Note: the PDK is modified. The flow below ran on ASAP7 with modified .lib files, in which the cells' delays, pin capacitances and power were randomly rescaled. The results are therefore not those of the original ASAP7. The other PDK files (.lef, .gds, wire RC) are unchanged.

$ cat config.mk
export PLATFORM = asap7
export DESIGN_NAME = dmni_mem_arbiter
export DESIGN_NICKNAME = d
export VERILOG_FILES = /design/src/rtl/dmni_mem_arbiter.sv
export SDC_FILE = /design/constraint.sdc
export NUM_CORES = 1
export LEC_CHECK = 0
export BC_NLDM_LIB_FILES = /design/modified/asap7sc7p5t_AO_RVT_FF_nldm_211120.lib /design/modified/asap7sc7p5t_INVBUF_RVT_FF_nldm_220122.lib /design/modified/asap7sc7p5t_OA_RVT_FF_nldm_211120.lib /design/modified/asap7sc7p5t_SIMPLE_RVT_FF_nldm_211120.lib /design/modified/asap7sc7p5t_SEQ_RVT_FF_nldm_220123.lib
export BUFFER_PORTS_ARGS = -buffer_cell BUFx2_ASAP7_75t_R
export CAP_MARGIN = 20
export CORE_MARGIN = 2
export CORE_UTILIZATION = 42
export CORNER = BC
export CTS_CLUSTER_DIAMETER = 25
export DETAILED_ROUTE_END_ITERATION = 6
export PLACE_DENSITY = 0.9
export SETUP_SLACK_MARGIN = 20.0
export SLEW_MARGIN = 20
export SYNTH_ARGS = -nofsm -noshare
export SYNTH_HDL_FRONTEND = slang
export SYNTH_SLANG_ARGS = --single-unit
$ cat constraint.sdc
# times in ps, capacitances in fF
create_clock -name clk_i -period 590 [get_ports clk_i]
set_input_delay 59 -clock clk_i [delete_from_list [all_inputs] [get_ports clk_i]]
set_output_delay 59 -clock clk_i [all_outputs]
set_load 3 [all_outputs]
$ cat src/rtl/dmni_mem_arbiter.sv
// Round-robin arbiter sharing the DMNI memory port among N_REQ DMA requesters, with bounded bursts.
// Optional build macro DMNI_MEM_ARB_PRIO_EN: requester 0 wins every IDLE arbitration in which it requests.
module dmni_mem_arbiter #(
    parameter int N_REQ     = 3,
    parameter int MAX_BURST = 16
) (
    input  logic                  clk_i,
    input  logic                  rst_ni,
    input  logic [N_REQ-1:0]      req_i,
    input  logic [N_REQ*4-1:0]    we_i,
    input  logic [N_REQ*32-1:0]   addr_i,
    input  logic [N_REQ*32-1:0]   wdata_i,
    output logic [N_REQ-1:0]      gnt_o,
    output logic [N_REQ-1:0]      rvalid_o,
    output logic [31:0]           rdata_o,
    output logic                  mem_en_o,
    output logic [3:0]            mem_we_o,
    output logic [31:0]           mem_addr_o,
    output logic [31:0]           mem_data_o,
    input  logic [31:0]           mem_data_i
);

    localparam int PTR_W = (N_REQ > 1) ? $clog2(N_REQ) : 1;
    localparam int CNT_W = $clog2(MAX_BURST + 1);

    typedef enum logic {IDLE, BURST} state_t;

    state_t             state_q, state_d;
    logic [PTR_W-1:0]   owner_q, owner_d;
    logic [PTR_W-1:0]   rr_ptr_q, rr_ptr_d;
    logic [CNT_W-1:0]   beat_cnt_q, beat_cnt_d;
    logic               rd_pend_q, rd_pend_d;
    logic [PTR_W-1:0]   rd_id_q, rd_id_d;

    logic [PTR_W-1:0]   winner;
    logic               found;
    logic               acc;
    logic               last_beat;

    // Search starts just after the previous owner so every requester gets a turn.
    always_comb begin
        winner = rr_ptr_q;
        found  = 1'b0;
        for (int i = 1; i <= N_REQ; i++) begin
            if (!found && req_i[(int'(rr_ptr_q) + i) % N_REQ]) begin
                winner = PTR_W'((int'(rr_ptr_q) + i) % N_REQ);
                found  = 1'b1;
            end
        end
`ifdef DMNI_MEM_ARB_PRIO_EN
        if (req_i[0]) begin
            winner = '0;
        end
`else
`endif
    end

    assign acc       = (state_q == BURST) && req_i[owner_q];
    assign last_beat = acc && (beat_cnt_q == CNT_W'(MAX_BURST - 1));

    always_comb begin
        state_d    = state_q;
        owner_d    = owner_q;
        rr_ptr_d   = rr_ptr_q;
        beat_cnt_d = beat_cnt_q;
        rd_pend_d  = 1'b0;
        rd_id_d    = rd_id_q;
        gnt_o      = '0;
        mem_en_o   = 1'b0;
        mem_we_o   = '0;
        mem_addr_o = '0;
        mem_data_o = '0;
        rvalid_o   = '0;
        rdata_o    = '0;

        // Read data lands one cycle after acceptance, routed to the issuer only.
        if (rd_pend_q) begin
            rvalid_o[rd_id_q] = 1'b1;
            rdata_o           = mem_data_i;
        end

        case (state_q)
            IDLE: begin
                if (|req_i) begin
                    state_d    = BURST;
                    owner_d    = winner;
                    beat_cnt_d = '0;
                end
            end
            BURST: begin
                mem_en_o       = acc;
                mem_we_o       = we_i[int'(owner_q)*4 +: 4];
                mem_addr_o     = addr_i[int'(owner_q)*32 +: 32];
                mem_data_o     = wdata_i[int'(owner_q)*32 +: 32];
                gnt_o[owner_q] = acc;
                if (acc && (we_i[int'(owner_q)*4 +: 4] == 4'h0)) begin
                    rd_pend_d = 1'b1;
                    rd_id_d   = owner_q;
                end
                if (!acc || last_beat) begin
                    state_d  = IDLE;
                    rr_ptr_d = owner_q;
                end else begin
                    beat_cnt_d = beat_cnt_q + CNT_W'(1);
                end
            end
            default: state_d = IDLE;
        endcase
    end

    always_ff @(posedge clk_i or negedge rst_ni) begin
        if (!rst_ni) begin
            state_q    <= IDLE;
            owner_q    <= '0;
            rr_ptr_q   <= PTR_W'(N_REQ - 1);
            beat_cnt_q <= '0;
            rd_pend_q  <= 1'b0;
            rd_id_q    <= '0;
        end else begin
            state_q    <= state_d;
            owner_q    <= owner_d;
            rr_ptr_q   <= rr_ptr_d;
            beat_cnt_q <= beat_cnt_d;
            rd_pend_q  <= rd_pend_d;
            rd_id_q    <= rd_id_d;
        end
    end

endmodule

$ cat asap7_excerpts/config.mk
# From asap7/config.mk (excerpt)
# The design's config.mk overrides what is set with ?=.
export DONT_USE_CELLS          = *x1p*_ASAP7* *xp*_ASAP7*
export DONT_USE_CELLS          += SDF* ICG*
export MIN_ROUTING_LAYER       ?= M2
export MIN_CLK_ROUTING_LAYER   ?= M4
export MAX_ROUTING_LAYER       ?= M7
$ cat asap7_excerpts/tech.lef
# From asap7/lef/asap7_tech_1x_201209.lef (excerpt)
LAYER M2
  TYPE ROUTING ;
  DIRECTION HORIZONTAL ;
  WIDTH 0.018 ;
  PITCH 0.045 0.036 ;
END M2
LAYER M3
  TYPE ROUTING ;
  DIRECTION VERTICAL ;
  PITCH 0.036 ;
  WIDTH 0.018 ;
END M3
LAYER M4
  TYPE ROUTING ;
  DIRECTION HORIZONTAL ;
  PITCH 0.048 ;
  WIDTH 0.024 ;
END M4
LAYER M5
  TYPE ROUTING ;
  DIRECTION VERTICAL ;
  PITCH 0.048 ;
  WIDTH 0.024 ;
END M5
LAYER M6
  TYPE ROUTING ;
  DIRECTION HORIZONTAL ;
  PITCH 0.064 ;
  WIDTH 0.032 ;
END M6
LAYER M7
  TYPE ROUTING ;
  DIRECTION VERTICAL ;
  PITCH 0.064 ;
  WIDTH 0.032 ;
  TYPE ROUTING ;
  DIRECTION VERTICAL ;
END M7
# From asap7/lef/asap7sc7p5t_28_R_1x_220121a.lef (excerpt)
SITE asap7sc7p5t
  CLASS CORE ;
  SIZE 0.054 BY 0.270 ;
END asap7sc7p5t
$ cat asap7_excerpts/setRC.tcl
# From asap7/setRC.tcl (excerpt)
# Resistance in kohm and capacitance in fF, per um of wire. Final timing uses extracted values instead.
set_layer_rc -layer M2 -resistance 4.62311E-02 -capacitance 1.84542E-01
set_layer_rc -layer M3 -resistance 3.63251E-02 -capacitance 1.53955E-01
set_layer_rc -layer M4 -resistance 2.03083E-02 -capacitance 1.89434E-01
set_layer_rc -layer M5 -resistance 1.93005E-02 -capacitance 1.71593E-01
set_layer_rc -layer M6 -resistance 1.18619E-02 -capacitance 1.76146E-01
set_layer_rc -layer M7 -resistance 1.25311E-02 -capacitance 1.47030E-01
set_wire_rc -signal -resistance 3.23151E-02 -capacitance 1.73323E-01
set_wire_rc -clock -resistance 5.13971E-02 -capacitance 1.44549E-01
$ cat asap7_excerpts/modified/cells.lib
/* Modified .lib (not the original ASAP7 values) */
/* Excerpt of the modified library that the flow read. It holds, for a selection of cell families,
   the type with the most instances after synthesis of run 1. It also covers part of the worst setup
   path after layout of run 1. Some of that path's arcs have their delay table, with only the index
   points near the path's slews and loads. Of an arc's conditions, only those that set its delay on
   the path are kept. The other tables are samples, cut to their first index points. All files have
   the units and conditions of the first. Everything else is left out. */
/* /design/modified/asap7sc7p5t_AO_RVT_FF_nldm_211120.lib (modified) */
library (asap7sc7p5t_AO_RVT_FF_nldm_211120) {
  delay_model : table_lookup;
  capacitive_load_unit (1,ff);
  leakage_power_unit : "1pW";
  time_unit : "1ps";
  voltage_unit : "1V";
  input_threshold_pct_fall : 50;
  input_threshold_pct_rise : 50;
  nom_voltage : 0.77;
  output_threshold_pct_fall : 50;
  output_threshold_pct_rise : 50;
  slew_lower_threshold_pct_fall : 10;
  slew_lower_threshold_pct_rise : 10;
  slew_upper_threshold_pct_fall : 90;
  slew_upper_threshold_pct_rise : 90;
  lu_table_template (delay_template_7x7_x1) {
    variable_1 : input_net_transition;
    variable_2 : total_output_net_capacitance;
  }
  power_lut_template (power_template_7x7_x1) {
    variable_1 : input_transition_time;
    variable_2 : total_output_net_capacitance;
  }
  cell (AO21x1_ASAP7_75t_R) {
    area : 0.08748;
    leakage_power () {
      value : 117.282;
    }
    pin (Y) {
      direction : output;
      function : "(A1 * A2) + (B)";
      timing () {
        related_pin : "A1";
        timing_sense : positive_unate;
        timing_type : combinational;
        cell_rise (delay_template_7x7_x1) {
          index_1 ("5, 10");
          index_2 ("0.72, 1.44, 2.88");
          values ( \
            "9.96746, 11.8062, 15.0998", \
            "10.6772, 12.519, 15.8081" \
          );
        }
      }
      internal_power () {
        related_pin : "B";
        when : "(!A1 * !A2)";
        rise_power (power_template_7x7_x1) {
          index_1 ("5, 10, 20");
          index_2 ("0.72, 1.44");
          values ( \
            "0.0784747, 0.0821665", \
            "0.0747067, 0.0777445", \
            "0.0725004, 0.0752541" \
          );
        }
      }
    }
    pin (A1) {
      direction : input;
      capacitance : 0.818411;
      rise_capacitance : 0.818411;
      fall_capacitance : 0.807308;
    }
    pin (A2) {
      direction : input;
      capacitance : 0.837108;
      rise_capacitance : 0.837108;
      fall_capacitance : 0.836881;
    }
    pin (B) {
      direction : input;
      capacitance : 0.837491;
      rise_capacitance : 0.8274;
      fall_capacitance : 0.837491;
    }
  }
}
/* /design/modified/asap7sc7p5t_INVBUF_RVT_FF_nldm_220122.lib (modified) */
library (asap7sc7p5t_INVBUF_RVT_FF_nldm_211120) {
  lu_table_template (delay_template_7x7_x1) {
    variable_1 : input_net_transition;
    variable_2 : total_output_net_capacitance;
  }
  cell (BUFx2_ASAP7_75t_R) {
    area : 0.0729;
    leakage_power () {
      value : 227.014;
    }
    pin (Y) {
      direction : output;
      function : "A";
    }
    pin (A) {
      direction : input;
      capacitance : 0.721303;
      rise_capacitance : 0.721303;
      fall_capacitance : 0.720883;
    }
  }
  cell (BUFx3_ASAP7_75t_R) {
    area : 0.08748;
    pin (Y) {
      direction : output;
      function : "A";
      timing () {
        related_pin : "A";
        timing_sense : positive_unate;
        timing_type : combinational;
        cell_fall (delay_template_7x7_x1) {
          index_1 ("80, 160, 320");
          index_2 ("11.52, 23.04, 46.08");
          values ( \
            "44.2461, 55.0053, 75.991", \
            "55.5102, 66.3348, 87.1762", \
            "71.8327, 83.0883, 103.964" \
          );
        }
      }
    }
    pin (A) {
      direction : input;
      capacitance : 0.866891;
      rise_capacitance : 0.866708;
      fall_capacitance : 0.866891;
    }
  }
  cell (INVx1_ASAP7_75t_R) {
    area : 0.04374;
    leakage_power () {
      value : 88.3899;
    }
    pin (Y) {
      direction : output;
      function : "!A";
    }
    pin (A) {
      direction : input;
      capacitance : 0.813622;
      rise_capacitance : 0.813577;
      fall_capacitance : 0.813622;
    }
  }
  cell (INVx2_ASAP7_75t_R) {
    area : 0.05832;
    pin (Y) {
      direction : output;
      function : "!A";
      timing () {
        related_pin : "A";
        timing_sense : negative_unate;
        timing_type : combinational;
        cell_rise (delay_template_7x7_x1) {
          index_1 ("5, 10, 20");
          index_2 ("5.76, 11.52, 23.04");
          values ( \
            "11.988, 20.4745, 37.4978", \
            "13.81, 22.3596, 39.337", \
            "17.7396, 26.2852, 43.1707" \
          );
        }
      }
    }
    pin (A) {
      direction : input;
      capacitance : 1.57134;
      rise_capacitance : 1.57019;
      fall_capacitance : 1.57134;
    }
  }
}
/* /design/modified/asap7sc7p5t_OA_RVT_FF_nldm_211120.lib (modified) */
library (asap7sc7p5t_OA_RVT_FF_nldm_211120) {
  lu_table_template (delay_template_7x7_x1) {
    variable_1 : input_net_transition;
    variable_2 : total_output_net_capacitance;
  }
  cell (OA211x2_ASAP7_75t_R) {
    area : 0.11664;
    pin (Y) {
      direction : output;
      function : "(A1 * B * C) + (A2 * B * C)";
      timing () {
        related_pin : "C";
        timing_sense : positive_unate;
        timing_type : combinational;
        when : "(A1 * A2 * B)";
        cell_fall (delay_template_7x7_x1) {
          index_1 ("80, 160, 320");
          index_2 ("1.44, 2.88");
          values ( \
            "54.1713, 57.4697", \
            "72.7279, 76.3566", \
            "100.44, 104.523" \
          );
        }
      }
    }
    pin (A1) {
      direction : input;
      capacitance : 0.681869;
      rise_capacitance : 0.676165;
      fall_capacitance : 0.681869;
    }
    pin (A2) {
      direction : input;
      capacitance : 0.718728;
      rise_capacitance : 0.718284;
      fall_capacitance : 0.718728;
    }
    pin (B) {
      direction : input;
      capacitance : 0.550641;
      rise_capacitance : 0.550641;
      fall_capacitance : 0.542167;
    }
    pin (C) {
      direction : input;
      capacitance : 0.563549;
      rise_capacitance : 0.563549;
      fall_capacitance : 0.553319;
    }
  }
  cell (OA21x2_ASAP7_75t_R) {
    area : 0.10206;
    leakage_power () {
      value : 166.934;
    }
    pin (Y) {
      direction : output;
      function : "(A1 * B) + (A2 * B)";
    }
    pin (A1) {
      direction : input;
      capacitance : 0.77913;
      rise_capacitance : 0.768751;
      fall_capacitance : 0.77913;
    }
    pin (A2) {
      direction : input;
      capacitance : 0.817097;
      rise_capacitance : 0.817097;
      fall_capacitance : 0.81701;
    }
    pin (B) {
      direction : input;
      capacitance : 0.801764;
      rise_capacitance : 0.801764;
      fall_capacitance : 0.792858;
    }
  }
}
/* /design/modified/asap7sc7p5t_SIMPLE_RVT_FF_nldm_211120.lib (modified) */
library (asap7sc7p5t_SIMPLE_RVT_FF_nldm_250407) {
  lu_table_template (delay_template_7x7) {
    variable_1 : input_net_transition;
    variable_2 : total_output_net_capacitance;
  }
  power_lut_template (power_template_7x7) {
    variable_1 : input_transition_time;
    variable_2 : total_output_net_capacitance;
  }
  cell (AND2x2_ASAP7_75t_R) {
    area : 0.08748;
    cell_leakage_power : 244.01;
    leakage_power () {
      value : 244.01;
    }
    pin (Y) {
      direction : output;
      function : "(A * B)";
      internal_power () {
        related_pin : "B";
        rise_power (power_template_7x7) {
          index_1 ("5, 10");
          index_2 ("1.44, 2.88, 5.76");
          values ( \
            "0.427331, 0.441601, 0.455336", \
            "0.420869, 0.433343, 0.448467" \
          );
        }
      }
    }
    pin (A) {
      direction : input;
      capacitance : 0.672977;
      rise_capacitance : 0.672977;
      fall_capacitance : 0.659541;
    }
    pin (B) {
      direction : input;
      capacitance : 0.686643;
      rise_capacitance : 0.685605;
      fall_capacitance : 0.686643;
    }
  }
  cell (AND3x1_ASAP7_75t_R) {
    area : 0.08748;
    pin (Y) {
      direction : output;
      function : "(A * B * C)";
      timing () {
        related_pin : "C";
        timing_sense : positive_unate;
        timing_type : combinational;
        cell_rise (delay_template_7x7) {
          index_1 ("20, 40, 80");
          index_2 ("0.72, 1.44, 2.88");
          values ( \
            "17.4824, 19.8827, 23.9919", \
            "19.0713, 21.5387, 25.7178", \
            "21.5321, 24.0639, 28.2765" \
          );
        }
      }
    }
    pin (A) {
      direction : input;
      capacitance : 0.777453;
      rise_capacitance : 0.776382;
      fall_capacitance : 0.777453;
    }
    pin (B) {
      direction : input;
      capacitance : 0.728812;
      rise_capacitance : 0.728812;
      fall_capacitance : 0.715518;
    }
    pin (C) {
      direction : input;
      capacitance : 0.768046;
      rise_capacitance : 0.768046;
      fall_capacitance : 0.753839;
    }
  }
  cell (NAND2x1_ASAP7_75t_R) {
    area : 0.08748;
    cell_leakage_power : 205.194;
    leakage_power () {
      value : 205.194;
    }
    pin (Y) {
      direction : output;
      function : "(!A) + (!B)";
      timing () {
        related_pin : "A";
        timing_sense : negative_unate;
        timing_type : combinational;
        cell_rise (delay_template_7x7) {
          index_1 ("5, 10, 20");
          index_2 ("0.72, 1.44, 2.88");
          values ( \
            "6.04885, 7.61062, 10.6465", \
            "7.3273, 8.8984, 11.9549", \
            "9.58955, 11.4589, 14.6359" \
          );
        }
      }
    }
    pin (A) {
      direction : input;
      capacitance : 1.07898;
      rise_capacitance : 1.07898;
      fall_capacitance : 1.04531;
    }
    pin (B) {
      direction : input;
      capacitance : 1.08055;
      rise_capacitance : 1.07894;
      fall_capacitance : 1.08055;
    }
  }
  cell (NOR2x1_ASAP7_75t_R) {
    area : 0.08748;
    cell_leakage_power : 72.4792;
    leakage_power () {
      value : 72.4792;
    }
    pin (Y) {
      direction : output;
      function : "(!A * !B)";
      timing () {
        related_pin : "A";
        timing_sense : negative_unate;
        timing_type : combinational;
        cell_rise (delay_template_7x7) {
          index_1 ("5, 10, 20");
          index_2 ("0.72, 1.44, 2.88");
          values ( \
            "4.94239, 6.31843, 9.00979", \
            "5.83015, 7.25011, 9.95494", \
            "6.97387, 8.66686, 11.6724" \
          );
        }
      }
    }
    pin (A) {
      direction : input;
      capacitance : 0.980496;
      rise_capacitance : 0.947475;
      fall_capacitance : 0.980496;
    }
    pin (B) {
      direction : input;
      capacitance : 0.993771;
      rise_capacitance : 0.993771;
      fall_capacitance : 0.992007;
    }
  }
  cell (OR2x2_ASAP7_75t_R) {
    area : 0.08748;
    pin (Y) {
      direction : output;
      function : "(A) + (B)";
      timing () {
        related_pin : "A";
        timing_sense : positive_unate;
        timing_type : combinational;
        cell_fall (delay_template_7x7) {
          index_1 ("10, 20, 40");
          index_2 ("2.88, 5.76");
          values ( \
            "18.6403, 22.413", \
            "20.6973, 24.4658", \
            "23.9373, 27.8087" \
          );
        }
      }
    }
    pin (A) {
      direction : input;
      capacitance : 0.792284;
      rise_capacitance : 0.774885;
      fall_capacitance : 0.792284;
    }
    pin (B) {
      direction : input;
      capacitance : 0.789418;
      rise_capacitance : 0.789418;
      fall_capacitance : 0.78863;
    }
  }
  cell (OR3x1_ASAP7_75t_R) {
    area : 0.08748;
    cell_leakage_power : 99.0171;
    leakage_power () {
      value : 99.0171;
    }
    pin (Y) {
      direction : output;
      function : "(A) + (B) + (C)";
    }
    pin (A) {
      direction : input;
      capacitance : 0.902099;
      rise_capacitance : 0.902099;
      fall_capacitance : 0.900404;
    }
    pin (B) {
      direction : input;
      capacitance : 0.846198;
      rise_capacitance : 0.830015;
      fall_capacitance : 0.846198;
    }
    pin (C) {
      direction : input;
      capacitance : 0.89185;
      rise_capacitance : 0.873765;
      fall_capacitance : 0.89185;
    }
  }
  cell (TIEHIx1_ASAP7_75t_R) {
    area : 0.04374;
    cell_leakage_power : 1.21943;
    leakage_power () {
      value : 1.21943;
    }
    pin (H) {
      direction : output;
      function : "1";
    }
  }
}
/* /design/modified/asap7sc7p5t_SEQ_RVT_FF_nldm_220123.lib (modified) */
library (asap7sc7p5t_SEQ_RVT_FF_nldm_220123) {
  lu_table_template (delay_template_7x7) {
    variable_1 : input_net_transition;
    variable_2 : total_output_net_capacitance;
  }
  power_lut_template (passive_power_template_7x1) {
    variable_1 : input_transition_time;
  }
  cell (DFFASRHQNx1_ASAP7_75t_R) {
    area : 0.37908;
    leakage_power () {
      value : 440.45;
    }
    pin (QN) {
      direction : output;
      function : "IQN";
      timing () {
        related_pin : "CLK";
        timing_sense : non_unate;
        timing_type : rising_edge;
        cell_fall (delay_template_7x7) {
          index_1 ("20, 40, 80");
          index_2 ("11.52, 23.04, 46.08");
          values ( \
            "77.7878, 106.045, 160.658", \
            "82.0257, 110.318, 164.982", \
            "87.6602, 115.969, 170.602" \
          );
        }
      }
    }
    pin (CLK) {
      direction : input;
      capacitance : 0.533341;
      rise_capacitance : 0.533341;
      fall_capacitance : 0.533135;
      internal_power () {
        when : "(!D * !RESETN * !SETN * !QN)";
        rise_power (passive_power_template_7x1) {
          index_1 ("5, 10, 20");
          values ( \
            "0.26091, 0.257135, 0.253478" \
          );
        }
      }
    }
    pin (D) {
      direction : input;
      capacitance : 0.660835;
      rise_capacitance : 0.660835;
      fall_capacitance : 0.657742;
    }
    pin (RESETN) {
      direction : input;
      capacitance : 0.851084;
      rise_capacitance : 0.851084;
      fall_capacitance : 0.848321;
    }
    pin (SETN) {
      direction : input;
      capacitance : 1.23433;
      rise_capacitance : 1.23184;
      fall_capacitance : 1.23433;
    }
    ff (IQN,IQNN) {
      clear : "!SETN";
      clocked_on : "CLK";
      next_state : "!D";
      preset : "!RESETN";
    }
  }
}
Results with the modified .lib:
## Cells and area after synthesis of run 1, for the excerpt's cell types

Instances and area:

| library cell | count | area (µm²) |
|---|---|---|
| AND2x2 | 171 | 14.959 |
| AO21x1 | 75 | 6.561 |
| BUFx2 | 38 | 2.770 |
| DFFASRHQNx1 | 13 | 4.928 |
| INVx1 | 13 | 0.569 |
| AND3x1 | 9 | 0.787 |
| NAND2x1 | 5 | 0.437 |
| OR3x1 | 5 | 0.437 |
| OA21x2 | 4 | 0.408 |
| NOR2x1 | 4 | 0.350 |
| OA211x2 | 3 | 0.350 |
| OR2x2 | 3 | 0.262 |
| BUFx3 | 1 | 0.087 |
| INVx2 | 1 | 0.058 |
| TIEHIx1 | 1 | 0.044 |
| types not in the excerpt (10) | 80 | 10.483 |
| all cells | 426 | 43.492 |

## Worst setup path after layout of run 1, arc by arc

Loads are pin plus wire capacitance. Wire resistance can move a delay away from a plain table lookup.

- Path type: reg-to-output
- Clock arrival at the launching flip-flop: 37.6 ps

Arcs:

| library cell | timing arc | transitions | input wire delay (ps) | input slew (ps) | fanout | output load (fF) | cell delay (ps) |
|---|---|---|---|---|---|---|---|
| DFFASRHQNx1 | CLK to QN | rise to fall | 0.0 | 20.8 | 26 | 20.42 | 98.5 |
| BUFx3 | A to Y | fall to fall | 1.0 | 118.5 | 49 | 39.20 | 63.4 |
| OA211x2 | C to Y | fall to fall | 23.6 | 114.8 | 2 | 2.45 | 64.6 |
| OR2x2 | A to Y | fall to fall | 0.1 | 17.7 | 3 | 3.39 | 20.7 |
| INVx2 | A to Y | fall to rise | 0.4 | 12.4 | 8 | 7.81 | 17.2 |
| AND3x1 | C to Y | rise to rise | 1.5 | 30.1 | 1 | 0.85 | 18.7 |
| BUFx2 | A to Y | rise to rise | 0.1 | 11.5 | 1 | 3.58 | 20.9 |

- Arrival time: 369.2 ps
- Data required time: 531.0 ps
- Slack: 161.8 ps

Results with the modified .lib:
==> reports/metrics.yaml, run 1 <==
synth.cell_area_um2: 43.49
postRouteAntennaNets: 0
ctsResizeCount: 0
r2r_slack_ps: 223
timing.final.crit_share: 0.7257
rows: 37
grt_first_pass_wirelength_mm: 3.006
cp_cell_sequence: "BUFx3 -> OA211x2 -> OR2x2 -> INVx2 -> AND3x1 -> BUFx2"
clockRootBuffer: "BUFx2"
cts_tree: "built"
die_h_um: 14.18
drc: 0
clock-sinks: 13
fin_tns_setup_ps: 0
synth.avg_cell_area_um2: 0.1021
path_clk_slew_ps: 21
fmax_mhz: 2336
yosysUniqueCellTypes: 25
drt-vias-per-instance: 6.786
initial_core_util: 0.4311
hold_class: "in -> async"
wl_per_cell_um: 2.582
synth-main-ff-cell: "DFFASRHQNx1"
worst_clock_skew_ps: 2.297
synthArstFlopShare: 1.000
gp_congestion: 0.5738
cts_buffers: 3
ys_seq_elements: 13
synth-xor-area-share: 0
drt-total-wl_mm: 2.135
first_iter_violations: 138
groute.usage.overall: 0.1186
rr_startpoint: "owner_q[0]"
clkLatencyLatePin_ps: 38
dieArea_um2: 201.0
coreArea_um2: 100.9
yosysWarnings: 1
crit_path_max_fanout: 49
slew_headroom: 0.3111
grt_pass1_vias: 5362
slew_viol_final: 0
fillCellCount: 527
nets: 995
path_delay_family: "buffers and inverters"
reg2reg_to: "rd_id_q[1]"
max_slew.worst_pin.slew_ps: 220.5
ff2ff_path_depth: 6
die_w_um: 14.18
yosys.area_share.simple: 0.4019
arrival_ps: 369
cts_max_level: 1
period_minus_slack_ps: 428.2
postCtsSetupBuffers: 0
syn-instance-count: 426
synth_fa_ha_area_frac: 0
end_kind: "output port"
ioPinCount: 348
drv_cap: 0
vdd_ir_drop_max_mv: 4.142
critPathSlowestCell: "DFFASRHQNx1"
yosysSeqAreaShare: 0.1133
critPathRequiredTime_ps: 531
powerDensity_mw_per_mm2: 11140
worstSetupStartpointType: "flop"
final-hold-violation-count: 0
dp_hpwl_mm: 1.824
dr.pass1.iters: 2
grt_max_degree: 75
leakagePower_nw: 104.6
cpPeakStageDelay_ps: 99
vias: 5612
clk_path_buf_depth: 2
port_buffers: 347
power_uw: 774.2
whs_ps: 25.30
synth_compound_area_frac: 0.3956
drive_above_1_share: 0.7198
grt_setup_unrepaired: "no"
critical_path_buf_inv_count: 3
status: "finished, final reports clean"
grt_overflow: 0
setup-violations-final: 0
synth_comb_area_leader: "simple AND/OR/NAND/NOR gates"
holdBufCountCts: 0
crit_type: "reg -> out"
fin_util: 0.6888
antenna_cells: 0
area_growth_pct: 59.77
[final cells by class]
class	count	area [µm²]	area share
Multi-Input combinational cell	356	34.69	0.4992
Inverter	15	0.7436	0.01070
Tap cell	74	2.158	0.03105
Clock buffer	4	0.2916	0.004196
Sequential cell	13	4.928	0.07092
Timing Repair Buffer	352	26.11	0.3758
Tie cell	13	0.5686	0.008183
[per-layer routing]
layer,wire (µm),share of wire,GRT usage
M7,0,0,0
M6,0,0,0
M5,323,0.15,0.08844
M4,388,0.18,0.07479
M3,869,0.41,0.2178
M2,553,0.26,0.2086
[cell usage after synthesis (4+ instances only)]
cell type / count / area (µm²)
AND2x2: 171 / 14.96
AO21x1: 75 / 6.561
AO22x1: 68 / 8.923
BUFx2: 38 / 2.770
DFFASRHQNx1: 13 / 4.928
INVx1: 13 / 0.5686
AND3x1: 9 / 0.7873
NAND2x1: 5 / 0.4374
OR3x1: 5 / 0.4374
NOR2x1: 4 / 0.3499
OA21x2: 4 / 0.4082
[cells by family (layout without fill, tap and decap cells)]
group | after synthesis | count (layout)
compound gates | 157 | 157
buf+inv | 56 | 371
flops | 13 | 13
other cells | 1 | 13
simple gates | 199 | 199
[through the flow]
step	instances	worst slack, ps	area (µm²)
floorplan	438	338.9	44.02
global placement	821	226.2	68.64
detailed placement	821	225.9	68.64
CTS	825	181.3	68.93
global route	827	153.0	69.49
finish	827	161.8	69.49
[worst max-delay path by stage]
| stage | startpoint | to | cells after the start | slack [ps] |
|---|---|---|---|---|
| CTS | owner_q[0] | gnt_o[0] | 6 | 181 |
| finish | owner_q[0] | gnt_o[0] | 6 | 162 |
| floorplan | owner_q[1] | mem_addr_o[13] | 7 | 339 |
| global placement | owner_q[0] | gnt_o[2] | 6 | 226 |
| global route | owner_q[0] | gnt_o[0] | 6 | 153 |
| detailed placement | owner_q[0] | gnt_o[0] | 6 | 226 |
[power breakdown]
group          total (mW)  switching, mW  internal (mW)
clock network      0.0164         0.0116        0.00476
registers          0.0683         0.0307         0.0376
logic               0.690          0.425          0.264
[cells in the final DEF (no fill, tap or decap), types with 2 or more instances in the layout]
cell | Yosys | final
AOI21x1 | 2 | 2
BUFx2 | 38 | 351
TIEHIx1 | 1 | 13
OR2x2 | 3 | 3
OA211x2 | 3 | 3
AND3x1 | 9 | 9
OR3x1 | 5 | 5
AO22x1 | 68 | 68
DFFASRHQNx1 | 13 | 13
INVx2 | 1 | 3
NOR2x1 | 4 | 4
INVx1 | 13 | 11
OA21x2 | 4 | 4
AND2x2 | 171 | 171
BUFx3 | 1 | 3
AO21x1 | 75 | 75
NAND2x1 | 5 | 5
OAI21x1 | 3 | 3
[state kept, by name, indices dropped and copies added (netlist names)]
| signal | count |
|---|---|
| beat_cnt_q | 5 |
| owner_q | 2 |
| rd_id_q | 2 |
| rr_ptr_q | 2 |
| rd_pend_q | 1 |
| state_q | 1 |
(Power assumes the default switching activity.)
==> inputs of run 2 (changes only) <==
Settings changed: CORE_UTILIZATION 42 to 35, PLACE_DENSITY 0.9 to 0.8.
Clock period 590 ps to 350 ps, I/O delays scaled along.
Results with the modified .lib:
==> run 2 against run 1 <==
- power up 68%
- hold slack worse by 16 ps
- non-clock buffer count up 4
- combinational power up 70%
- via count down 1.9%
- sequential power up 49%
- final cell count up 1.2%
- final area up 0.57%
- register-to-register slack worse by 120 ps
- global-route usage down 1.2 points
- setup slack worse by 120 ps
==> reports/metrics.yaml, run 2 (same netlist as run 1, synthesis figures left out) <==
grt_max_degree: 74  # -1.3%
first_iter_violations: 125  # -9.4%
status: "finished, final reports clean"
worst_clock_skew_ps: 2.129  # -0.1683 ps
grt_pass1_vias: 5342  # -0.37%
end_kind: "output port"
period_minus_slack_ps: 304.3
leakagePower_nw: 105.0  # +0.38%
worstSetupStartpointType: "flop"
gp_congestion: 0.5638  # -1.7%
path_clk_slew_ps: 16  # -5 ps
initial_core_util: 0.3638  # -0.06735
coreArea_um2: 119.6  # +19%
antenna_cells: 0  # unchanged
max_slew.worst_pin.slew_ps: 197.4  # -23.03 ps
fillCellCount: 637  # +21%
clk_path_buf_depth: 2  # unchanged
crit_end: "gnt_o[0]"
ff2ff_path_depth: 7  # +1
ctsResizeCount: 0  # unchanged
final_cell_mix: "BUFx2 (349), AND2x2 (171), AO21x1 (75)"
dpl-instance-area_um2: 69.43  # +1.1%
drv_cap: 0  # unchanged
setup-violations-final: 0  # unchanged
crit_path_max_fanout: 36  # -27%
critPathRequiredTime_ps: 315  # -216 ps
design_area_um2: 69.88  # +0.57%
crit_type: "reg -> out"
cts_max_level: 1  # unchanged
timing.final.crit_share: 0.8696
final_common_cell: "BUFx2"
r2r_slack_ps: 99  # -124 ps
largest_reg_flops: 5  # unchanged
clock-sinks: 13  # unchanged
wl_per_cell_um: 2.612  # +1.2%
slew_viol_final: 0  # unchanged
critical_path.startpoint: "owner_q[1]"
groute.usage.overall: 0.1070  # -0.01167
drt-total-wl_mm: 2.186  # +2.4%
dr.pass1.iters: 4  # +2
grt_first_pass_wirelength_mm: 3.116  # +3.7%
powerDensity_mw_per_mm2: 18630  # +67%
drc: 0  # unchanged
nets: 999  # +0.40%
vdd_ir_drop_max_mv: 7.618  # +84%
top_register: "beat_cnt_q"
port_buffers: 347  # unchanged
postCtsSetupBuffers: 0  # unchanged
cts_buffers: 3  # unchanged
dieArea_um2: 229.4  # +14%
die_h_um: 15.15  # +6.8%
area_growth_pct: 60.68
clkLatencyLatePin_ps: 44  # +6 ps
final-hold-violation-count: 0  # unchanged
seq_area_um2: 4.928  # unchanged
multiInputGateArea_um2: 34.69  # unchanged
hold_class: "in -> async"
grt_overflow: 0  # unchanged
fmax_mhz: 3286
drt-vias-per-instance: 6.577  # -3.1%
rows: 40  # +8.1%
vias: 5505  # -1.9%
postRouteAntennaNets: 0  # unchanged
grt_setup_unrepaired: "no"
arrival_ps: 269  # -100 ps
clockRootBuffer: "BUFx4"
dp_hpwl_mm: 1.902  # +4.2%
ioPinCount: 348  # unchanged
slew_headroom: 0.3830  # +0.07196
reg2reg_to: "rd_id_q[0]"
die_w_um: 15.15  # +6.8%
rr_startpoint: "owner_q[1]"
fin_tns_setup_ps: 0  # unchanged
cts_tree: "built"
drive_above_1_share: 0.7213  # +0.001481
==> run 2: cell count changes in the layout (fill, tap and decap cells not counted) <==
cell and change:
BUFx16f -1, BUFx4 +3, BUFx3 +2, BUFx12 -1, BUFx2 -2, BUFx6f +3
==> run 2: worst min-delay path by stage <==
stage                             start             to  slack [ps]  cells past startpoint
after CTS                        rst_ni  beat_cnt_q[3]          11                      2
after global placement           rst_ni  beat_cnt_q[3]          42                      1
final                            rst_ni  beat_cnt_q[3]          10                      2
after detailed placement  beat_cnt_q[4]  beat_cnt_q[4]          42                      1
after global routing             rst_ni  beat_cnt_q[3]          10                      2
after floorplan                  rst_ni    rr_ptr_q[1]           9                      0
==> run 2: final cells by class <==
class / count / area share
well taps: 80 / 0.03338
tie cells: 13 / 0.008137
repair buffers: 356 / 0.3755
flip-flops and latches: 13 / 0.07052
inverters: 15 / 0.01064
clock buffers: 4 / 0.005425
multi-input cells: 356 / 0.4963
==> run 2: repair_timing <==
action                                  in CTS  in global routing
endpoints found under the hold margin       12                  0
hold buffers                                 1                  0
endpoints found under the setup margin       0                  0
==> run 2: metrics by stage <==
stage               total power [mW]  cells  utilization  setup WS [ps]  hold slack [ps]
finish                         1.302    837       0.5845          45.65            9.714
global route                   1.362    837       0.5845          35.67            10.40
CTS                            1.308    837       0.5845          42.63            11.05
detailed placement             1.275    832       0.5807          91.11            42.17
global placement               1.258    832       0.5807          94.11            41.98
floorplan                      1.016    438            -          122.9            8.693
==> run 2: per-layer routing <==
layer	global-route usage	vias to the layer above	wire, µm
M5	0.08351	2	329
M4	0.07245	234	401
M3	0.1880	552	863
M1	-	2120	-
M6	0	0	0
M7	0	-	0
M2	0.1900	2597	591
==> run 2: critical path: stages, from the launching register on <==
cell	delay, ps
DFFASRHQNx1	55
BUFx3	46
NAND2x1	8
OA211x2	31
OR2x2	21
INVx2	18
AND3x1	19
BUFx2	20
==> run 2: power by group <==
group | internal (mW) | total (mW) | switching, mW
Sequential | 0.0636 | 0.102 | 0.0385
Clock | 0.0128 | 0.0326 | 0.0198
Combinational | 0.435 | 1.17 | 0.732
Total | 0.511 | 1.30 | 0.791
==> inputs of run 3 (changes only) <==
--- a/config.mk
+++ b/config.mk
@@ -9,10 +9,12 @@
 export BUFFER_PORTS_ARGS = -buffer_cell BUFx2_ASAP7_75t_R
 export CAP_MARGIN = 20
+export CELL_PAD_IN_SITES_DETAIL_PLACEMENT = 1
+export CELL_PAD_IN_SITES_GLOBAL_PLACEMENT = 2
 export CORE_MARGIN = 2
-export CORE_UTILIZATION = 35
+export CORE_UTILIZATION = 17
 export CORNER = BC
 export CTS_CLUSTER_DIAMETER = 25
 export DETAILED_ROUTE_END_ITERATION = 6
-export PLACE_DENSITY = 0.8
+export PLACE_DENSITY_LB_ADDON = 0.1
 export SETUP_SLACK_MARGIN = 20.0
 export SLEW_MARGIN = 20
--- a/constraint.sdc
+++ b/constraint.sdc
@@ -3,3 +3,3 @@
 set_input_delay 35 -clock clk_i [delete_from_list [all_inputs] [get_ports clk_i]]
 set_output_delay 35 -clock clk_i [all_outputs]
-set_load 3 [all_outputs]
+set_load 5 [all_outputs]
Results with the modified .lib:
==> run 3 against run 2 <==
- final cell count rose by 4.5%
- critical path type unchanged
- setup slack got worse by 24 ps
- count of clock-buffer cells in the layout did not move
- global-route usage fell by 3.6 points
- non-clock buffer count rose by 2
- wire length rose by 14%
- flip-flop and latch count did not move
- hold slack improved by 0.41 ps
- via count fell by 1.2%
==> reports/metrics.yaml, run 3 (same netlist as run 1, synthesis figures left out) <==
status: "finished, final reports clean"
worst_clock_skew_ps: 2.489  # +0.3606 ps
dp_hpwl_mm: 2.119  # +11%
cts_tree: "built"
grt_overflow: 0  # unchanged
drt-total-wl_mm: 2.489  # +14%
clk_path_buf_depth: 2  # unchanged
wl_per_cell_um: 2.845  # +8.9%
ioPinCount: 348  # unchanged
arrival_ps: 294  # +24 ps
grt_setup_unrepaired: "no"
grt_pass1_vias: 5530  # +3.5%
p_comb_frac: 0.915  # +0.018
top_register: "beat_cnt_q"
clockRootBuffer: "BUFx4"
grt_first_pass_wirelength_mm: 3.540  # +14%
clock-sinks: 13  # unchanged
vdd_ir_drop_max_mv: 3.475  # -54%
grt_max_degree: 74  # unchanged
fillCellCount: 1609  # +150%
final_common_cell: "BUFx2"
crit_path_max_fanout: 63  # +75%
dp_cells: 870  # +4.6%
path_clk_slew_ps: 16  # about the same
vias: 5439  # -1.2%
coreArea_um2: 249.5  # +110%
powerDensity_mw_per_mm2: 20370  # +9.4%
routed-wl-m3_um: 887  # +2.8%
drv_cap: 0  # unchanged
crit_type: "reg -> out"
die_h_um: 19.99  # +32%
wl_m4_um: 330  # -18%
groute.usage.overall: 0.07089  # -0.03606
area_growth_pct: 63.90
port_buffers: 347  # unchanged
clkLatencyLatePin_ps: 44  # about the same
period_minus_slack_ps: 328.6  # +24.28 ps
fin_tns_setup_ps: 0  # unchanged
drc: 0  # unchanged
stdcell_count: 875  # +4.5%
drt-vias-per-instance: 6.216  # -5.5%
post-place-ws_ps: 82.52  # -8.595 ps
seq_area_um2: 4.928  # unchanged
routedLengthm2_um: 798  # +35%
clockPowerShare: 0.023  # -0.002
drive_above_1_share: 0.7220  # +0.0007345
dieArea_um2: 399.8  # +74%
nets: 1001  # +0.20%
intPower_uw: 519.9  # +1.7%
multiInputGateArea_um2: 34.69  # unchanged
initial_core_util: 0.1743  # -0.1894
antenna_cells: 0  # unchanged
cts_buffers: 3  # unchanged
design_area_um2: 71.28  # +2.0%
p_seq_frac: 0.062  # -0.016
top_layer_used: "M5"
leakagePower_nw: 105.9  # +0.87%
cts_max_level: 1  # unchanged
fmax_mhz: 3043  # -7.4%
slew_headroom: 0.3829  # about the same
layout_setup_ws_ps: 21.37  # -24.28 ps
p_sw_uw: 932.3  # +18%
max_slew.worst_pin.slew_ps: 197.5  # +0.03535 ps
timing.final.crit_share: 0.9389  # +0.06937
largest_reg_flops: 5  # unchanged
end_kind: "output port"
critPathRequiredTime_ps: 315  # about the same
die_w_um: 19.99  # +32%
dr.pass1.iters: 3  # -1
power_mw: 1.452  # +12%
swShare: 0.6419  # +0.03474
ctsResizeCount: 0  # unchanged
postRouteAntennaNets: 0  # unchanged
worstSetupStartpointType: "flop"
setup-violations-final: 0  # unchanged
first_iter_violations: 64  # -49%
final-hold-violation-count: 0  # unchanged
final_cell_mix: "BUFx2 (349), AND2x2 (171), AO21x1 (75)"
rows: 58  # +45%
gp_congestion: 0.5611  # -0.48%
dpl-instance-area_um2: 70.83  # +2.0%
hold_class: "in -> async"
slew_viol_final: 0  # unchanged
run 3: path summary, 6_finish.rpt:
check                      cells after the start              to          start  slack [ps]
max                                            6  mem_data_o[29]     owner_q[1]          21
min                                            2   beat_cnt_q[1]         rst_ni          10
max reg2reg                                    7      rd_id_q[0]     owner_q[1]          96
min reg2reg                                    1   beat_cnt_q[4]  beat_cnt_q[4]          44
max in group asynchronous                      2     rr_ptr_q[1]         rst_ni         309
min in group clk_i                             4      owner_q[1]       req_i[1]          17
run 3: critical path, stage by stage (launching register included):
cell	delay, ps
DFFASRHQNx1	56
BUFx6f	29
AND2x2	41
AO21x1	13
AO22x1	15
AND2x2	13
BUFx2	23
run 3: timing repair:
item / in CTS / in global routing
endpoints found under the hold margin: 12 / 0
setup buffers: 0 / 0
hold buffers: 1 / 0
run 3: cell type report:
class | instances | area share
multi-input combinational | 356 | 0.4866
inverter | 15 | 0.01043
clock buffer | 4 | 0.005318
timing repair buffer | 358 | 0.3731
sequential | 13 | 0.06913
tap | 116 | 0.04745
tie | 13 | 0.007977
run 3: through the flow:
stage / utilization / hold WS (ps)
global placement: 0.2839 / 44.10
detailed placement: 0.2839 / 43.29
global route: 0.2857 / 10.93
floorplan: - / 8.693
CTS: 0.2857 / 11.38
finish: 0.2857 / 10.13
run 3: power by group through the flow:
| stage | sequential [mW] | combinational, mW | clock [mW] |
|---|---|---|---|
| 3_3_place_gp | 0.0919 | 1.35 | 0 |
| 4_1_cts | 0.0909 | 1.35 | 0.0340 |
| 3_5_place_dp | 0.0919 | 1.35 | 0 |
| 2_1_floorplan | 0.0891 | 1.06 | 0 |
| 6_report | 0.0907 | 1.33 | 0.0328 |
| 5_1_grt | 0.0925 | 1.40 | 0.0354 |
run 3: layer usage:
| layer | GRT usage | vias to the layer above |
|---|---|---|
| M2 | 0.1251 | 2645 |
| M4 | 0.04680 | 238 |
| M5 | 0.07585 | 0 |
| M7 | 0 | - |
| M1 | - | 2124 |
| M3 | 0.1107 | 432 |
| M6 | 0 | 0 |
